## src/rtl/cpu_pkg.sv

```systemverilog
// cpu_pkg: shared CPU types, reset vector and byte-swap helper
package cpu_pkg;
    typedef enum logic [1:0] {IDLE, ISSUE, DATA, HOLD} ifetch_state_t;
    localparam logic [31:0] RESET_VECTOR = 32'hBFC00000;
    function automatic logic [31:0] bswap32(input logic [31:0] w);
        return {w[7:0], w[15:8], w[23:16], w[31:24]};
    endfunction
endpackage

```

## src/rtl/cpu_ifetch.sv

```systemverilog
// cpu_ifetch: Avalon-MM instruction fetch master; advances cpu_pc once per delivered instruction.
// Define IFETCH_ALIGN_CHECK_EN to trap misaligned PCs via a sticky fetch_err.
module cpu_ifetch #(
    parameter logic [31:0] RESET_VECTOR = cpu_pkg::RESET_VECTOR,
    parameter bit          BYTE_SWAP    = 1'b1
) (
    input  logic        clk,
    input  logic        reset,
    input  logic [31:0] pc_i,
    output logic        pc_wen_o,
    output logic [31:0] instr_o,
    output logic [31:0] instr_pc_o,
    output logic        instr_valid,
    input  logic        instr_ready,
    input  logic        flush,
    output logic [31:0] address,
    output logic        read,
    output logic [3:0]  byteenable,
    input  logic        waitrequest,
    input  logic [31:0] readdata,
    output logic        fetch_err
);
    import cpu_pkg::*;
    ifetch_state_t state, nxt;
    logic mis;
`ifdef IFETCH_ALIGN_CHECK_EN
    logic err;
    assign mis = |pc_i[1:0];
    always_ff @(posedge clk or posedge reset)
        if (reset) err <= 1'b0;
        else if (state == ISSUE && mis) err <= 1'b1;
    assign fetch_err = err;
`else
    assign mis = 1'b0;
    assign fetch_err = 1'b0;
`endif
    always_ff @(posedge clk or posedge reset) begin
        if (reset) begin
            state       <= IDLE;
            instr_o     <= '0;
            instr_pc_o  <= RESET_VECTOR;
            instr_valid <= 1'b0;
        end else begin
            state <= nxt;
            if (state == DATA && !flush) begin
                instr_o     <= BYTE_SWAP ? bswap32(readdata) : readdata;
                instr_pc_o  <= pc_i;
                instr_valid <= 1'b1;
            end else if (state == HOLD && (flush || instr_ready))
                instr_valid <= 1'b0;
        end
    end
    // A trapped fetch parks in HOLD with nothing valid, so it never leaves until reset
    always_comb begin
        nxt = state;
        case (state)
            IDLE:    nxt = ISSUE;
            ISSUE:   nxt = flush ? ISSUE : mis ? HOLD : waitrequest ? ISSUE : DATA;
            DATA:    nxt = flush ? ISSUE : HOLD;
            HOLD:    nxt = (!fetch_err && (flush || (instr_valid && instr_ready))) ? ISSUE : HOLD;
            default: nxt = IDLE;
        endcase
    end
    always_comb begin
        read       = state == ISSUE && !mis;
        address    = {pc_i[31:2], 2'b00};
        byteenable = read ? 4'hF : 4'h0;
        pc_wen_o   = state == HOLD && instr_valid && instr_ready && !flush;
    end
endmodule

```

## config.mk

```make
export PLATFORM = asap7
export DESIGN_NAME = cpu_ifetch
export DESIGN_NICKNAME = d
export VERILOG_FILES = /design/src/rtl/cpu_pkg.sv /design/src/rtl/cpu_ifetch.sv
export SDC_FILE = /design/constraint.sdc
export NUM_CORES = 1
export LEC_CHECK = 0
export ABC_CLOCK_PERIOD_IN_PS = 260
export BUFFER_PORTS_ARGS = -buffer_cell BUFx4_ASAP7_75t_R
export CORE_MARGIN = 1
export CORE_UTILIZATION = 46
export CORNER = BC
export CTS_CLUSTER_DIAMETER = 15
export DETAILED_ROUTE_END_ITERATION = 16
export PLACE_DENSITY = 0.75
export REMOVE_ABC_BUFFERS = 1
export SLEW_MARGIN = 10
export SYNTH_ARGS = -nofsm -noshare
export SYNTH_HDL_FRONTEND = slang
export SYNTH_SLANG_ARGS = --single-unit
```

## constraint.sdc

```tcl
# times in ps, capacitances in fF
create_clock -name clk -period 260 [get_ports clk]
set_clock_uncertainty 20 [all_clocks]
set_input_delay 39 -clock clk [delete_from_list [all_inputs] [get_ports clk]]
set_output_delay 39 -clock clk [all_outputs]
set_load 2 [all_outputs]
```

## asap7_excerpts/config.mk

```make
# From asap7/config.mk (excerpt)
# The design's config.mk overrides what is set with ?=.
export DONT_USE_CELLS          = *x1p*_ASAP7* *xp*_ASAP7*
export DONT_USE_CELLS          += SDF* ICG*
export IO_PLACER_H             ?= M4
export IO_PLACER_V             ?= M5
export PLACE_DENSITY ?= 0.60
export MIN_ROUTING_LAYER       ?= M2
export MIN_CLK_ROUTING_LAYER   ?= M4
export MAX_ROUTING_LAYER       ?= M7
```

## asap7_excerpts/tech.lef

```lef
# From asap7/lef/asap7_tech_1x_201209.lef (excerpt)
LAYER M1
  TYPE ROUTING ;
  DIRECTION VERTICAL ;
  PITCH 0.036 ;
  WIDTH 0.018 ;
END M1
LAYER M2
  TYPE ROUTING ;
  DIRECTION HORIZONTAL ;
  WIDTH 0.018 ;
  PITCH 0.045 0.036 ;
END M2
LAYER M3
  TYPE ROUTING ;
  DIRECTION VERTICAL ;
  PITCH 0.036 ;
  WIDTH 0.018 ;
END M3
LAYER M4
  TYPE ROUTING ;
  DIRECTION HORIZONTAL ;
  PITCH 0.048 ;
  WIDTH 0.024 ;
END M4
LAYER M5
  TYPE ROUTING ;
  DIRECTION VERTICAL ;
  PITCH 0.048 ;
  WIDTH 0.024 ;
END M5
LAYER M6
  TYPE ROUTING ;
  DIRECTION HORIZONTAL ;
  PITCH 0.064 ;
  WIDTH 0.032 ;
END M6
LAYER M7
  TYPE ROUTING ;
  DIRECTION VERTICAL ;
  PITCH 0.064 ;
  WIDTH 0.032 ;
  TYPE ROUTING ;
  DIRECTION VERTICAL ;
END M7
# From asap7/lef/asap7sc7p5t_28_R_1x_220121a.lef (excerpt)
SITE asap7sc7p5t
  CLASS CORE ;
  SIZE 0.054 BY 0.270 ;
END asap7sc7p5t
```

## asap7_excerpts/setRC.tcl

```tcl
# From asap7/setRC.tcl (excerpt)
# kohm/um and fF/um, for estimates until the routed wires are extracted.
set_layer_rc -layer M2 -resistance 4.62311E-02 -capacitance 1.84542E-01
set_layer_rc -layer M3 -resistance 3.63251E-02 -capacitance 1.53955E-01
set_layer_rc -layer M4 -resistance 2.03083E-02 -capacitance 1.89434E-01
set_layer_rc -layer M5 -resistance 1.93005E-02 -capacitance 1.71593E-01
set_layer_rc -layer M6 -resistance 1.18619E-02 -capacitance 1.76146E-01
set_layer_rc -layer M7 -resistance 1.25311E-02 -capacitance 1.47030E-01
set_wire_rc -signal -resistance 3.23151E-02 -capacitance 1.73323E-01
set_wire_rc -clock -resistance 5.13971E-02 -capacitance 1.44549E-01
```

## asap7_excerpts/cells.lib

```liberty
/* Excerpt of the cell library that the flow read, with its values unchanged. Cells: for some kinds
   of gate, the type with the most instances after synthesis (run 1). Some cells of the worst setup
   path after layout (run 1) are included. Delay tables are given for some arcs of that path, cut to
   the rows and columns near its slews and loads. The other tables are samples, cut to their first
   index points. All files have the units and conditions of the first. Other cells, attributes and
   tables are omitted. */
/* asap7/lib/NLDM/asap7sc7p5t_AO_RVT_FF_nldm_211120.lib.gz */
library (asap7sc7p5t_AO_RVT_FF_nldm_211120) {
  delay_model : table_lookup;
  capacitive_load_unit (1,ff);
  leakage_power_unit : "1pW";
  time_unit : "1ps";
  voltage_unit : "1V";
  input_threshold_pct_fall : 50;
  input_threshold_pct_rise : 50;
  nom_temperature : 0;
  nom_voltage : 0.77;
  output_threshold_pct_fall : 50;
  output_threshold_pct_rise : 50;
  slew_lower_threshold_pct_fall : 10;
  slew_lower_threshold_pct_rise : 10;
  slew_upper_threshold_pct_fall : 90;
  slew_upper_threshold_pct_rise : 90;
  operating_conditions (PVT_0P77V_0C) {
    process : 1;
    temperature : 0;
    voltage : 0.77;
  }
  cell (AO21x1_ASAP7_75t_R) {
    area : 0.08748;
    leakage_power () {
      value : 82.0151;
    }
    pin (Y) {
      direction : output;
      function : "(A1 * A2) + (B)";
      max_capacitance : 46.08;
    }
    pin (A1) {
      direction : input;
      capacitance : 0.620008;
    }
    pin (A2) {
      direction : input;
      capacitance : 0.634173;
    }
    pin (B) {
      direction : input;
      capacitance : 0.634463;
    }
  }
}
/* asap7/lib/NLDM/asap7sc7p5t_INVBUF_RVT_FF_nldm_220122.lib.gz */
library (asap7sc7p5t_INVBUF_RVT_FF_nldm_211120) {
  lu_table_template (delay_template_7x7_x1) {
    variable_1 : input_net_transition;
    variable_2 : total_output_net_capacitance;
  }
  cell (BUFx2_ASAP7_75t_R) {
    area : 0.0729;
    leakage_power () {
      value : 86.9786;
    }
    pin (Y) {
      direction : output;
      function : "A";
      max_capacitance : 92.16;
    }
    pin (A) {
      direction : input;
      capacitance : 0.577042;
    }
  }
  cell (BUFx3_ASAP7_75t_R) {
    area : 0.08748;
    pin (Y) {
      direction : output;
      function : "A";
      max_capacitance : 92.16;
      timing () {
        related_pin : "A";
        timing_sense : positive_unate;
        timing_type : combinational;
        cell_fall (delay_template_7x7_x1) {
          index_1 ("20, 40");
          index_2 ("11.52, 23.04");
          values ( \
            "26.0084, 35.091", \
            "30.9357, 40.0614" \
          );
        }
      }
    }
    pin (A) {
      direction : input;
      capacitance : 0.693513;
    }
  }
  cell (BUFx4_ASAP7_75t_R) {
    area : 0.10206;
    pin (Y) {
      direction : output;
      function : "A";
      max_capacitance : 184.32;
      timing () {
        related_pin : "A";
        timing_sense : positive_unate;
        timing_type : combinational;
        cell_rise (delay_template_7x7_x1) {
          index_1 ("5, 10");
          index_2 ("2.88, 5.76, 11.52");
          values ( \
            "17.9418, 20.6091, 25.1072", \
            "19.4929, 22.2241, 26.7628" \
          );
        }
      }
    }
    pin (A) {
      direction : input;
      capacitance : 0.581966;
    }
  }
  cell (INVx1_ASAP7_75t_R) {
    area : 0.04374;
    leakage_power () {
      value : 32.6162;
    }
    pin (Y) {
      direction : output;
      function : "!A";
      max_capacitance : 46.08;
    }
    pin (A) {
      direction : input;
      capacitance : 0.683716;
    }
  }
}
/* asap7/lib/NLDM/asap7sc7p5t_OA_RVT_FF_nldm_211120.lib.gz */
library (asap7sc7p5t_OA_RVT_FF_nldm_211120) {
  power_lut_template (power_template_7x7_x1) {
    variable_1 : input_transition_time;
    variable_2 : total_output_net_capacitance;
  }
  cell (OA21x2_ASAP7_75t_R) {
    area : 0.10206;
    leakage_power () {
      value : 118.393;
    }
    pin (Y) {
      direction : output;
      function : "(A1 * B) + (A2 * B)";
      max_capacitance : 92.16;
      internal_power () {
        related_pin : "B";
        when : "(!A1 * A2)";
        rise_power (power_template_7x7_x1) {
          index_1 ("5, 10, 20");
          index_2 ("1.44, 2.88");
          values ( \
            "0.2211, 0.231332", \
            "0.215092, 0.224645", \
            "0.210249, 0.217085" \
          );
        }
      }
    }
    pin (A1) {
      direction : input;
      capacitance : 0.618357;
    }
    pin (A2) {
      direction : input;
      capacitance : 0.64849;
    }
    pin (B) {
      direction : input;
      capacitance : 0.636321;
    }
  }
}
/* asap7/lib/NLDM/asap7sc7p5t_SIMPLE_RVT_FF_nldm_211120.lib.gz */
library (asap7sc7p5t_SIMPLE_RVT_FF_nldm_250407) {
  lu_table_template (delay_template_7x7) {
    variable_1 : input_net_transition;
    variable_2 : total_output_net_capacitance;
  }
  cell (AND3x1_ASAP7_75t_R) {
    area : 0.08748;
    pin (Y) {
      direction : output;
      function : "(A * B * C)";
      max_capacitance : 46.08;
      timing () {
        related_pin : "C";
        timing_sense : positive_unate;
        timing_type : combinational;
        cell_rise (delay_template_7x7) {
          index_1 ("10, 20, 40");
          index_2 ("0.72, 1.44");
          values ( \
            "17.804, 20.4043", \
            "19.0026, 21.6116", \
            "20.7297, 23.4116" \
          );
        }
      }
    }
    pin (A) {
      direction : input;
      capacitance : 0.653322;
    }
    pin (B) {
      direction : input;
      capacitance : 0.612447;
    }
    pin (C) {
      direction : input;
      capacitance : 0.645417;
    }
  }
  cell (NOR2x1_ASAP7_75t_R) {
    area : 0.08748;
    pin (Y) {
      direction : output;
      function : "(!A * !B)";
      max_capacitance : 46.08;
      timing () {
        related_pin : "B";
        timing_sense : negative_unate;
        timing_type : combinational;
        cell_rise (delay_template_7x7) {
          index_1 ("20, 40");
          index_2 ("1.44, 2.88");
          values ( \
            "11.9025, 16.3684", \
            "15.1058, 20.9371" \
          );
        }
      }
    }
    pin (A) {
      direction : input;
      capacitance : 1.08944;
    }
    pin (B) {
      direction : input;
      capacitance : 1.10419;
    }
  }
}
/* asap7/lib/NLDM/asap7sc7p5t_SEQ_RVT_FF_nldm_220123.lib */
library (asap7sc7p5t_SEQ_RVT_FF_nldm_220123) {
  lu_table_template (delay_template_7x7) {
    variable_1 : input_net_transition;
    variable_2 : total_output_net_capacitance;
  }
  power_lut_template (passive_power_template_7x1) {
    variable_1 : input_transition_time;
  }
  cell (DFFASRHQNx1_ASAP7_75t_R) {
    area : 0.37908;
    leakage_power () {
      value : 190.671;
    }
    pin (QN) {
      direction : output;
      function : "IQN";
      max_capacitance : 46.08;
      timing () {
        related_pin : "CLK";
        timing_sense : non_unate;
        timing_type : rising_edge;
        cell_fall (delay_template_7x7) {
          index_1 ("20, 40, 80");
          index_2 ("2.88, 5.76, 11.52");
          values ( \
            "51.0991, 60.73, 76.2625", \
            "55.2367, 64.8754, 80.4174", \
            "60.7485, 70.3828, 85.9414" \
          );
        }
      }
    }
    pin (CLK) {
      direction : input;
      capacitance : 0.503152;
      internal_power () {
        when : "(!D * !RESETN * !SETN * !QN)";
        rise_power (passive_power_template_7x1) {
          index_1 ("5, 10");
          values ( \
            "0.3345, 0.32966" \
          );
        }
      }
    }
    pin (D) {
      direction : input;
      capacitance : 0.623429;
    }
    pin (RESETN) {
      direction : input;
      capacitance : 0.802909;
    }
    pin (SETN) {
      direction : input;
      capacitance : 1.16446;
    }
    ff (IQN,IQNN) {
      clear : "!SETN";
      clocked_on : "CLK";
      next_state : "!D";
      preset : "!RESETN";
    }
  }
}
```

# Yosys cells after proc, flatten, opt, wreduce, memory -nomap -nowiden
# Cells that the tools add are included.
# totals
regBits,67
elab_cells,26
in_bits,69
output_inout_bits,104
# op_classes
eq_ne,3
reduce_logical,11
n_mux,8
# op_table
cell,n
2-bit two-way mux,4
2-bit case mux with 4 select lines,1
1-bit logical AND,6
2-bit == test (second input constant),2
4-bit two-way mux,1
2-bit by 1-bit == test with 1-bit output (second input constant),1
2-bit logical NOT,1
1-bit logical OR,2
1-bit two-way mux,2
2-bit nonzero test,1
1-bit logical NOT,1

# Longest topological paths before layout
# Gate-level depths: netlist (run 1).
# depth
depth_word,4
depth_mapped,5
ltp_nobuf,3

# Least setup slack after synthesis (run 1)
# No wires, ideal clock.
# synth_path
path_kind,register to output
from,register state[0]
to,output byteenable[0]
arrival_time_ps,124.2
setup_slack_ps,76.8
stages_incl_launch_ff,4
required_ps,201.0
n_path_buf,2
path_cell_list,DFFASRHQNx1 -> BUFx2 -> NOR2x1 -> BUFx2
# synth_between
elab_chain_len,2
# synth_rtl
item,line,text
start: declaration,cpu_ifetch.sv:24,"ifetch_state_t state, nxt;"
start signal: assignment,cpu_ifetch.sv:44,state <= nxt;
2-bit by 1-bit == test with 1-bit output,cpu_ifetch.sv:65,read = state == ISSUE && !mis;
net read,cpu_ifetch.sv:17,"output logic read,"
4-bit two-way mux,cpu_ifetch.sv:67,byteenable = read ? 4'hF : 4'h0;
end: declaration,cpu_ifetch.sv:18,"output logic [3:0] byteenable,"
# The timed path passes the listed nets, and every way through them passes these cells.

# Worst setup path in the final report (run 1)
# layout_path
from,register state[0]
to,output pc_wen_o
# layout_between
elab_chain_len,4
# layout_rtl
item,line,text
2-bit == test,cpu_ifetch.sv:68,pc_wen_o = state == HOLD && instr_valid && instr_ready && !flush;
1-bit logical AND (3 in a row),cpu_ifetch.sv:68,
end: declaration,cpu_ifetch.sv:10,"output logic pc_wen_o,"
# Every way passes these cells.

# Cells and area after synthesis (run 1), for the excerpt's cell types
# synth_cells_by_type
cell_type,n,total_area_um2
DFFASRHQNx1,67,25.398
INVx1,67,2.931
AO21x1,66,5.774
OA21x2,65,6.634
BUFx2,44,3.208
NOR2x1,2,0.175
AND3x1,1,0.087
BUFx3,1,0.087
other types (10),20,3.178
all cells,333,47.472

# Worst setup path after layout (run 1), arc by arc
# Loads are pin plus wire capacitance. Wire resistance can move a delay away from a plain table lookup.
# layout_path_start
path_kind,register to output
launch_clk_at_ps,45.2
# layout_arcs
cell_type,arc,edge_in_out,wire_delay_in_ps,input_slew_ps,load_cap_fF,arc_delay_ps
DFFASRHQNx1,CLK->QN,rise->fall,0.0,23.6,4.83,58.1
BUFx3,A->Y,fall->fall,0.3,38.4,14.50,30.9
NOR2x1,B->Y,fall->rise,1.1,30.8,1.47,13.7
AND3x1,C->Y,rise->rise,0.1,17.6,0.70,18.6
BUFx4,A->Y,rise->rise,0.0,9.0,2.16,18.5
# layout_path_end
arrival_time_ps,186.7
required_ps,201.0
setup_slack_ps,14.3

==> metrics.csv, run 1 <==
metric,value,unit
number of buffers on the longest clock path,2,
area inside the core boundary,101,µm²
via count of the routed design,3988,
critical path type,reg2out,
length of routed M3 wiring,540,µm
post-CTS sizing,0,
CTS tree,built,
chip height,12.2,µm
power density normalized to cell area,28300,nW/µm²
maximum clock frequency,4070,MHz
XOR/XNOR Fraction of Synth Area,0,
adder-cell area share of the yosys netlist,0,
Final Power,0.00206,W
Synth cell types,18,
number of maximum-capacitance violations,0,
vias in the first global route,3889,
share of post-route cells with drive strength above 1,0.563,
top-level port count,173,
remaining antenna violation count after routing,0,
mean routed wirelength per cell,1.67,µm
worst stage delay on the critical path,58,ps
Detailed Place HPWL,835,µm
H-tree depth,3,
post-DR vias/cell,5.71,
first-pass GRT wire length,1830,µm
setup repair bufs after CTS,0,
Die Footprint,148,µm²
M2 Wirelength,399,µm
number of setup violations in the final report,0,
result of the run,"finished, final reports clean",
library cell used as clock root buffer,BUFx2_ASAP7_75t_R,
total leakage power,35.5,nW
largest family of logic cells by synthesized area,compound AO/OA/AOI/OAI gates,
floorplan die width,12.2,µm
length of the first detailed-routing pass in iterations,6,
area fraction in compound gates after synthesis,0.264,
largest net degree at the start of global routing,49,
data required time of the critical path,201,ps
GP Congestion,0.548,
unrepaired setup endpoints after global routing,false,
worst IR drop on VDD,10900,µV
Num CTS Buffers,9,
initial core utilization,0.471,
M4 wire len,150,µm
post-route fraction of the period consumed by the critical path,0.945,
"Slew Viols, Final",0,
fraction of the mapped netlist area in simple logic gates,0.0197,
Slew HR,0.590,
sort of element at the end of the critical path,output port,
share of synthesized area occupied by flip-flops and latches,0.535,
library cell contributing the largest single delay on the critical path,DFFASRHQNx1_ASAP7_75t_R,
final number of hold-violating endpoints,0,
Diodes inserted,0,
net count of the finished layout,688,
cells traversed along the worst timing path,BUFx3 -> NOR2x1 -> AND3x1 -> BUFx4,
TNS Setup,0,ps
type of the worst min-delay path,in2async,
clock network latency to the later pin of the worst-skew pair,45,ps
total grt overflow,0,
number of core rows,37,
Port-buffer cells,169,
ys flop type,DFFASRHQNx1_ASAP7_75t_R,
Hold Slack,2.00,ps
critical path arrival,187,ps
clock tree sinks,67,
worst-margin pin slew,131,ps
share of flip-flops with an asynchronous set or reset after synthesis,1.00,
Synth-to-Final Area Change,53.5,%
initial DRC count,113,
"Avg Cell Area, Syn",0.143,µm²
Critical Path Source Type,flop,
Seq cells post-synth,67,
worst-case register-to-register setup slack,60,ps
GRT Resource Usage Total,0.0951,
post-detailed-route DRC marker count,0,
final period demand of the worst path,246,ps
clock transition time at the flip-flop clock pins of the worst setup and hold paths,24,ps
CP max FO,19,
total wirelength of the detailed-routed design,1160,µm
synth warn,1,
Synth Cell Area,47.5,µm²
instance count of the mapped netlist,333,
-- cell usage in the layout (no fill, tap or decap) --
cell,count
BUFx4_ASAP7_75t_R,169
BUFx2_ASAP7_75t_R,96
DFFASRHQNx1_ASAP7_75t_R,67
TIEHIx1_ASAP7_75t_R,67
INVx1_ASAP7_75t_R,66
AO21x1_ASAP7_75t_R,66
OA21x2_ASAP7_75t_R,65
BUFx3_ASAP7_75t_R,10
TIELOx1_ASAP7_75t_R,3
BUFx8_ASAP7_75t_R,3
NAND2x2_ASAP7_75t_R,2
NOR2x1_ASAP7_75t_R,2
NOR2x2_ASAP7_75t_R,1
OAI21x1_ASAP7_75t_R,1
AND3x1_ASAP7_75t_R,1
OR4x2_ASAP7_75t_R,1
OR2x4_ASAP7_75t_R,1
INVx2_ASAP7_75t_R,1
INVx3_ASAP7_75t_R,1
BUFx6f_ASAP7_75t_R,1
-- sequential cells by signal (all words and copies together), names as in the netlist --
signal,cells
instr_o,32
instr_pc_o,32
instr_valid,1
state,2
-- worst max-delay path, delay by kind of cell, from the launching register on --
family / cells / cell delay [ps]
flip-flops: 1 / 58
AND/OR/NAND/NOR: 2 / 32
buffers and inverters: 2 / 49
-- repair_timing --
item / 4_1_cts / 5_1_grt
setup endpoints to repair: 0 / 0
hold endpoints to repair: 66 / 15
hold buffers: 69 / 15
-- layer usage --
metal,global-route usage,vias to the layer above,share of wire
M7,0,-,0
M3,0.177,319,0.46
M1,-,1513,-
M2,0.208,2057,0.34
M6,0,0,0
M4,0.0441,99,0.13
M5,0.0442,0,0.064
-- kinds of logic (layout without fill, tap and decap cells) --
group / after synthesis / in the layout
AOI/OAI and AO/OA: 132 / 132
DFF: 67 / 67
and+or+nand+nor: 8 / 8
buffers and inverters: 124 / 347
other: 2 / 70
-- final timing paths --
check / from / end / depth (start not counted)
setup / recovery: state[0] / pc_wen_o / 4
min in group clk: readdata[14] / instr_o[22] / 3
max in group asynchronous: reset / instr_o[0] / 3
hold reg to reg: instr_pc_o[10] / instr_pc_o[10] / 3
hold / removal: reset / instr_pc_o[21] / 2
setup reg to reg: state[1] / instr_pc_o[10] / 4
-- cells in the mapped netlist (2+ instances only) --
cell	n	area, µm²
BUFx6f_ASAP7_75t_R	6	0.875
NOR2x1_ASAP7_75t_R	2	0.175
AO21x1_ASAP7_75t_R	66	5.77
BUFx2_ASAP7_75t_R	44	3.21
DFFASRHQNx1_ASAP7_75t_R	67	25.4
OA21x2_ASAP7_75t_R	65	6.63
INVx1_ASAP7_75t_R	67	2.93
NAND2x2_ASAP7_75t_R	2	0.292
BUFx12f_ASAP7_75t_R	5	1.31
-- cell type report --
class / instances / area [µm²]
Timing Repair Buffer: 264 / 24.4
Tie cell: 70 / 3.06
Fill cell: 522 / 28.0
Inverter: 67 / 2.95
Clock buffer: 15 / 1.40
Tap cell: 74 / 2.16
Clock inverter: 1 / 0.0729
Multi-Input combinational cell: 140 / 13.5
Sequential cell: 67 / 25.4
-- power breakdown --
group	internal (W)	total, W	switching, W
logic	0.000674	0.00111	0.000433
clock network	0.000114	0.000246	0.000132
registers	0.000654	0.000710	0.0000560
total	0.00144	0.00206	0.000621
-- stage by stage --
| step | utilization | instances | cell area [µm²] | setup WS, ps |
|---|---|---|---|---|
| floorplan | - | 344 | 44.8 | -86.6 |
| global placement | 0.647 | 598 | 65.3 | 65.4 |
| detailed placement | 0.647 | 598 | 65.3 | 62.8 |
| CTS | 0.712 | 683 | 71.8 | 12.1 |
| global route | 0.723 | 698 | 72.9 | 4.00 |
| finish | 0.723 | 698 | 72.9 | 14.3 |
(Power assumes the default switching activity.)
==> run 2: changes to the inputs <==
GPL_TIMING_DRIVEN = 0   (was default)
RECOVER_POWER = 50   (was default)
==> metrics.csv, run 2 (synthesized netlist as in run 1, its figures left out) <==
metric,value,unit,change
Critical Path Source Type,flop,,unchanged
most common library cell in the layout ignoring fill and taps,BUFx4_ASAP7_75t_R,,unchanged
fraction of power consumed by combinational cells,0.532,,was 0.537
final instance count without filler cells,723,,was 698
worst-margin pin slew,226,ps,was 131 ps
post-route design area,75.3,µm²,was 72.9 µm²
critical path arrival,181,ps,was 187 ps
clock tree sinks,67,,unchanged
net count of the finished layout,713,,was 688
CP max FO,18,,was 19
share of post-route cells with drive strength above 1,0.573,,was 0.563
Internal Dissipation,0.00148,W,was 0.00144 W
sort of element at the end of the critical path,output port,,unchanged
Die Footprint,148,µm²,unchanged
Sw Pwr,0.000633,W,was 0.000621 W
worst IR drop on VDD,11500,µV,"was 10,900 µV"
unrepaired setup endpoints after global routing,false,,unchanged
length of the first detailed-routing pass in iterations,4,,was 6
initial DRC count,58,,was 113
grt M2 use,0.205,,was 0.208
Port-buffer cells,169,,unchanged
TNS Setup,0,ps,unchanged
mean routed wirelength per cell,1.81,µm,was 1.67 µm
largest net degree at the start of global routing,36,,was 49
final period demand of the worst path,240,ps,was 246 ps
Synth-to-Final Area Change,58.6,%,was 53.5%
total grt overflow,0,,unchanged
final number of hold-violating endpoints,0,,unchanged
grt M4 use,0.0489,,was 0.0441
first-pass GRT wire length,1890,µm,was 1830 µm
Detailed Place HPWL,795,µm,was 835 µm
GP Congestion,0.550,,was 0.548
initial core utilization,0.471,,unchanged
via count of the routed design,4253,,"was 3,988"
total wirelength of the detailed-routed design,1310,µm,was 1160 µm
floorplan die width,12.2,µm,unchanged
GRT Resource Usage Total,0.0996,,was 0.0951
CTS tree,built,,unchanged
peak-usage layer in the global routing report,M2,,unchanged
number of buffers on the longest clock path,2,,unchanged
library cell used as clock root buffer,BUFx2_ASAP7_75t_R,,unchanged
power density normalized to cell area,28100,nW/µm²,"was 28,300 nW/µm²"
top-level port count,173,,unchanged
registers with the most flip-flops,"instr_o: 32 flops, instr_pc_o: 32 flops, state: 2 flops",,unchanged
Post-Place Worst Slack,-74.0,ps,was 62.8 ps
Slew HR,0.294,,was 0.590
instance area after placement,65.2,µm²,was 65.3 µm²
worst stage delay on the critical path,56,ps,was 58 ps
filler cell count in the final layout,472,,was 522
Num CTS Buffers,9,,unchanged
vias in the first global route,3908,,"was 3,889"
post-route fraction of the period consumed by the critical path,0.922,,was 0.945
total leakage power,36.9,nW,was 35.5 nW
H-tree depth,3,,unchanged
M3 Use GR,0.189,,was 0.177
number of maximum-capacitance violations,0,,unchanged
clock network latency to the later pin of the worst-skew pair,45,ps,about the same
post-DR vias/cell,5.88,,was 5.71
clock transition time at the flip-flop clock pins of the worst setup and hold paths,24,ps,about the same
sequential share of power,0.336,,was 0.344
library cell contributing the largest single delay on the critical path,DFFASRHQNx1_ASAP7_75t_R,,unchanged
"Slew Viols, Final",0,,unchanged
data required time of the critical path,201,ps,about the same
type of the worst min-delay path,in2reg,,was in2async
remaining antenna violation count after routing,0,,unchanged
Net Sw Frac,0.299,,was 0.301
min setup slack post-route,20.3,ps,was 14.3 ps
critical path type,reg2out,,unchanged
number of instances in the placed design,591,,was 598
number of core rows,37,,unchanged
number of setup violations in the final report,0,,unchanged
post-detailed-route DRC marker count,0,,unchanged
maximum clock frequency,4170,MHz,was 4070 MHz
"commonest non-fill, non-tap cells in the layout","BUFx4_ASAP7_75t_R (169), BUFx2_ASAP7_75t_R (121), INVx1_ASAP7_75t_R (67), DFFASRHQNx1_ASAP7_75t_R (67), TIEHIx1_ASAP7_75t_R (67)",,"was BUFx4_ASAP7_75t_R (169), BUFx2_ASAP7_75t_R (96), DFFASRHQNx1_ASAP7_75t_R (67), TIEHIx1_ASAP7_75t_R (67)"
result of the run,"finished, final reports clean",,unchanged
Diodes inserted,0,,unchanged
cells traversed along the worst timing path,NOR2x2 -> AND3x1 -> BUFx4,,was BUFx3 -> NOR2x1 -> AND3x1 -> BUFx4
clock share of power,0.132,,was 0.119
area inside the core boundary,101,µm²,unchanged
chip height,12.2,µm,unchanged
## run 2: changes by cell type in the layout (fill, tap and decap cells not counted), sizes merged
cell   previous run  this run
NOR2              3         5
BUF             279       301
NAND2             2         4
INV              68        67
## run 2: final timing paths
kind / startpoint / to / slack (ps) / cells past startpoint
max in group asynchronous: reset / instr_pc_o[23] / 44 / 3
worst min register to register: instr_pc_o[31] / instr_pc_o[31] / 37 / 3
worst max-delay path: state[1] / pc_wen_o / 20 / 3
min in group asynchronous: reset / instr_pc_o[15] / 33 / 2
worst min-delay path: readdata[2] / instr_o[26] / 3 / 3
worst max register to register: state[1] / instr_pc_o[4] / 23 / 4
## run 2: power by group through the flow
stage                     clock network, W  logic, W  registers, W
after floorplan                          0  0.000623      0.000726
after global placement                   0   0.00106      0.000735
after detailed placement                 0   0.00108      0.000726
after CTS                         0.000282   0.00111      0.000714
after global routing              0.000295   0.00117      0.000719
final                             0.000280   0.00113      0.000711
## run 2: layout make-up
class | count | area, µm² | share of cell area
well taps | 74 | 2.16 | 0.0287
repair buffers | 285 | 26.2 | 0.348
tie cells | 70 | 3.06 | 0.0407
inverters | 67 | 2.93 | 0.0389
flip-flops and latches | 67 | 25.4 | 0.337
clock buffers | 16 | 1.69 | 0.0225
multi-input cells | 144 | 13.9 | 0.184
## run 2: through the flow
| step | utilization | total power (W) | hold WS, ps |
|---|---|---|---|
| after floorplan | - | 0.00135 | 23.9 |
| after global placement | 0.637 | 0.00179 | 36.1 |
| after detailed placement | 0.647 | 0.00181 | 35.9 |
| after CTS | 0.717 | 0.00211 | 0.558 |
| after global routing | 0.746 | 0.00219 | 0.0412 |
| final | 0.746 | 0.00212 | 3.35 |
## run 2: metal layers
layer  share of wire  routed length, µm
M7                 0                  0
M6                 0                  0
M5             0.071                 93
M4              0.12                159
M3              0.48                634
M2              0.32                423
## run 2: timing repair
action,4_1_cts,5_1_grt
setup endpoints to repair,65,4
pin swaps,2,1
gates resized for setup,1,0
setup buffers,0,4
endpoints found under the hold margin,66,40
gates cloned,4,0
hold buffers,68,40
## run 2: critical path: cells and delay by family, from the launching register on
family	cells	cell delay [ps]
simple gates	2	58
flops	1	56
buf+inv	1	19
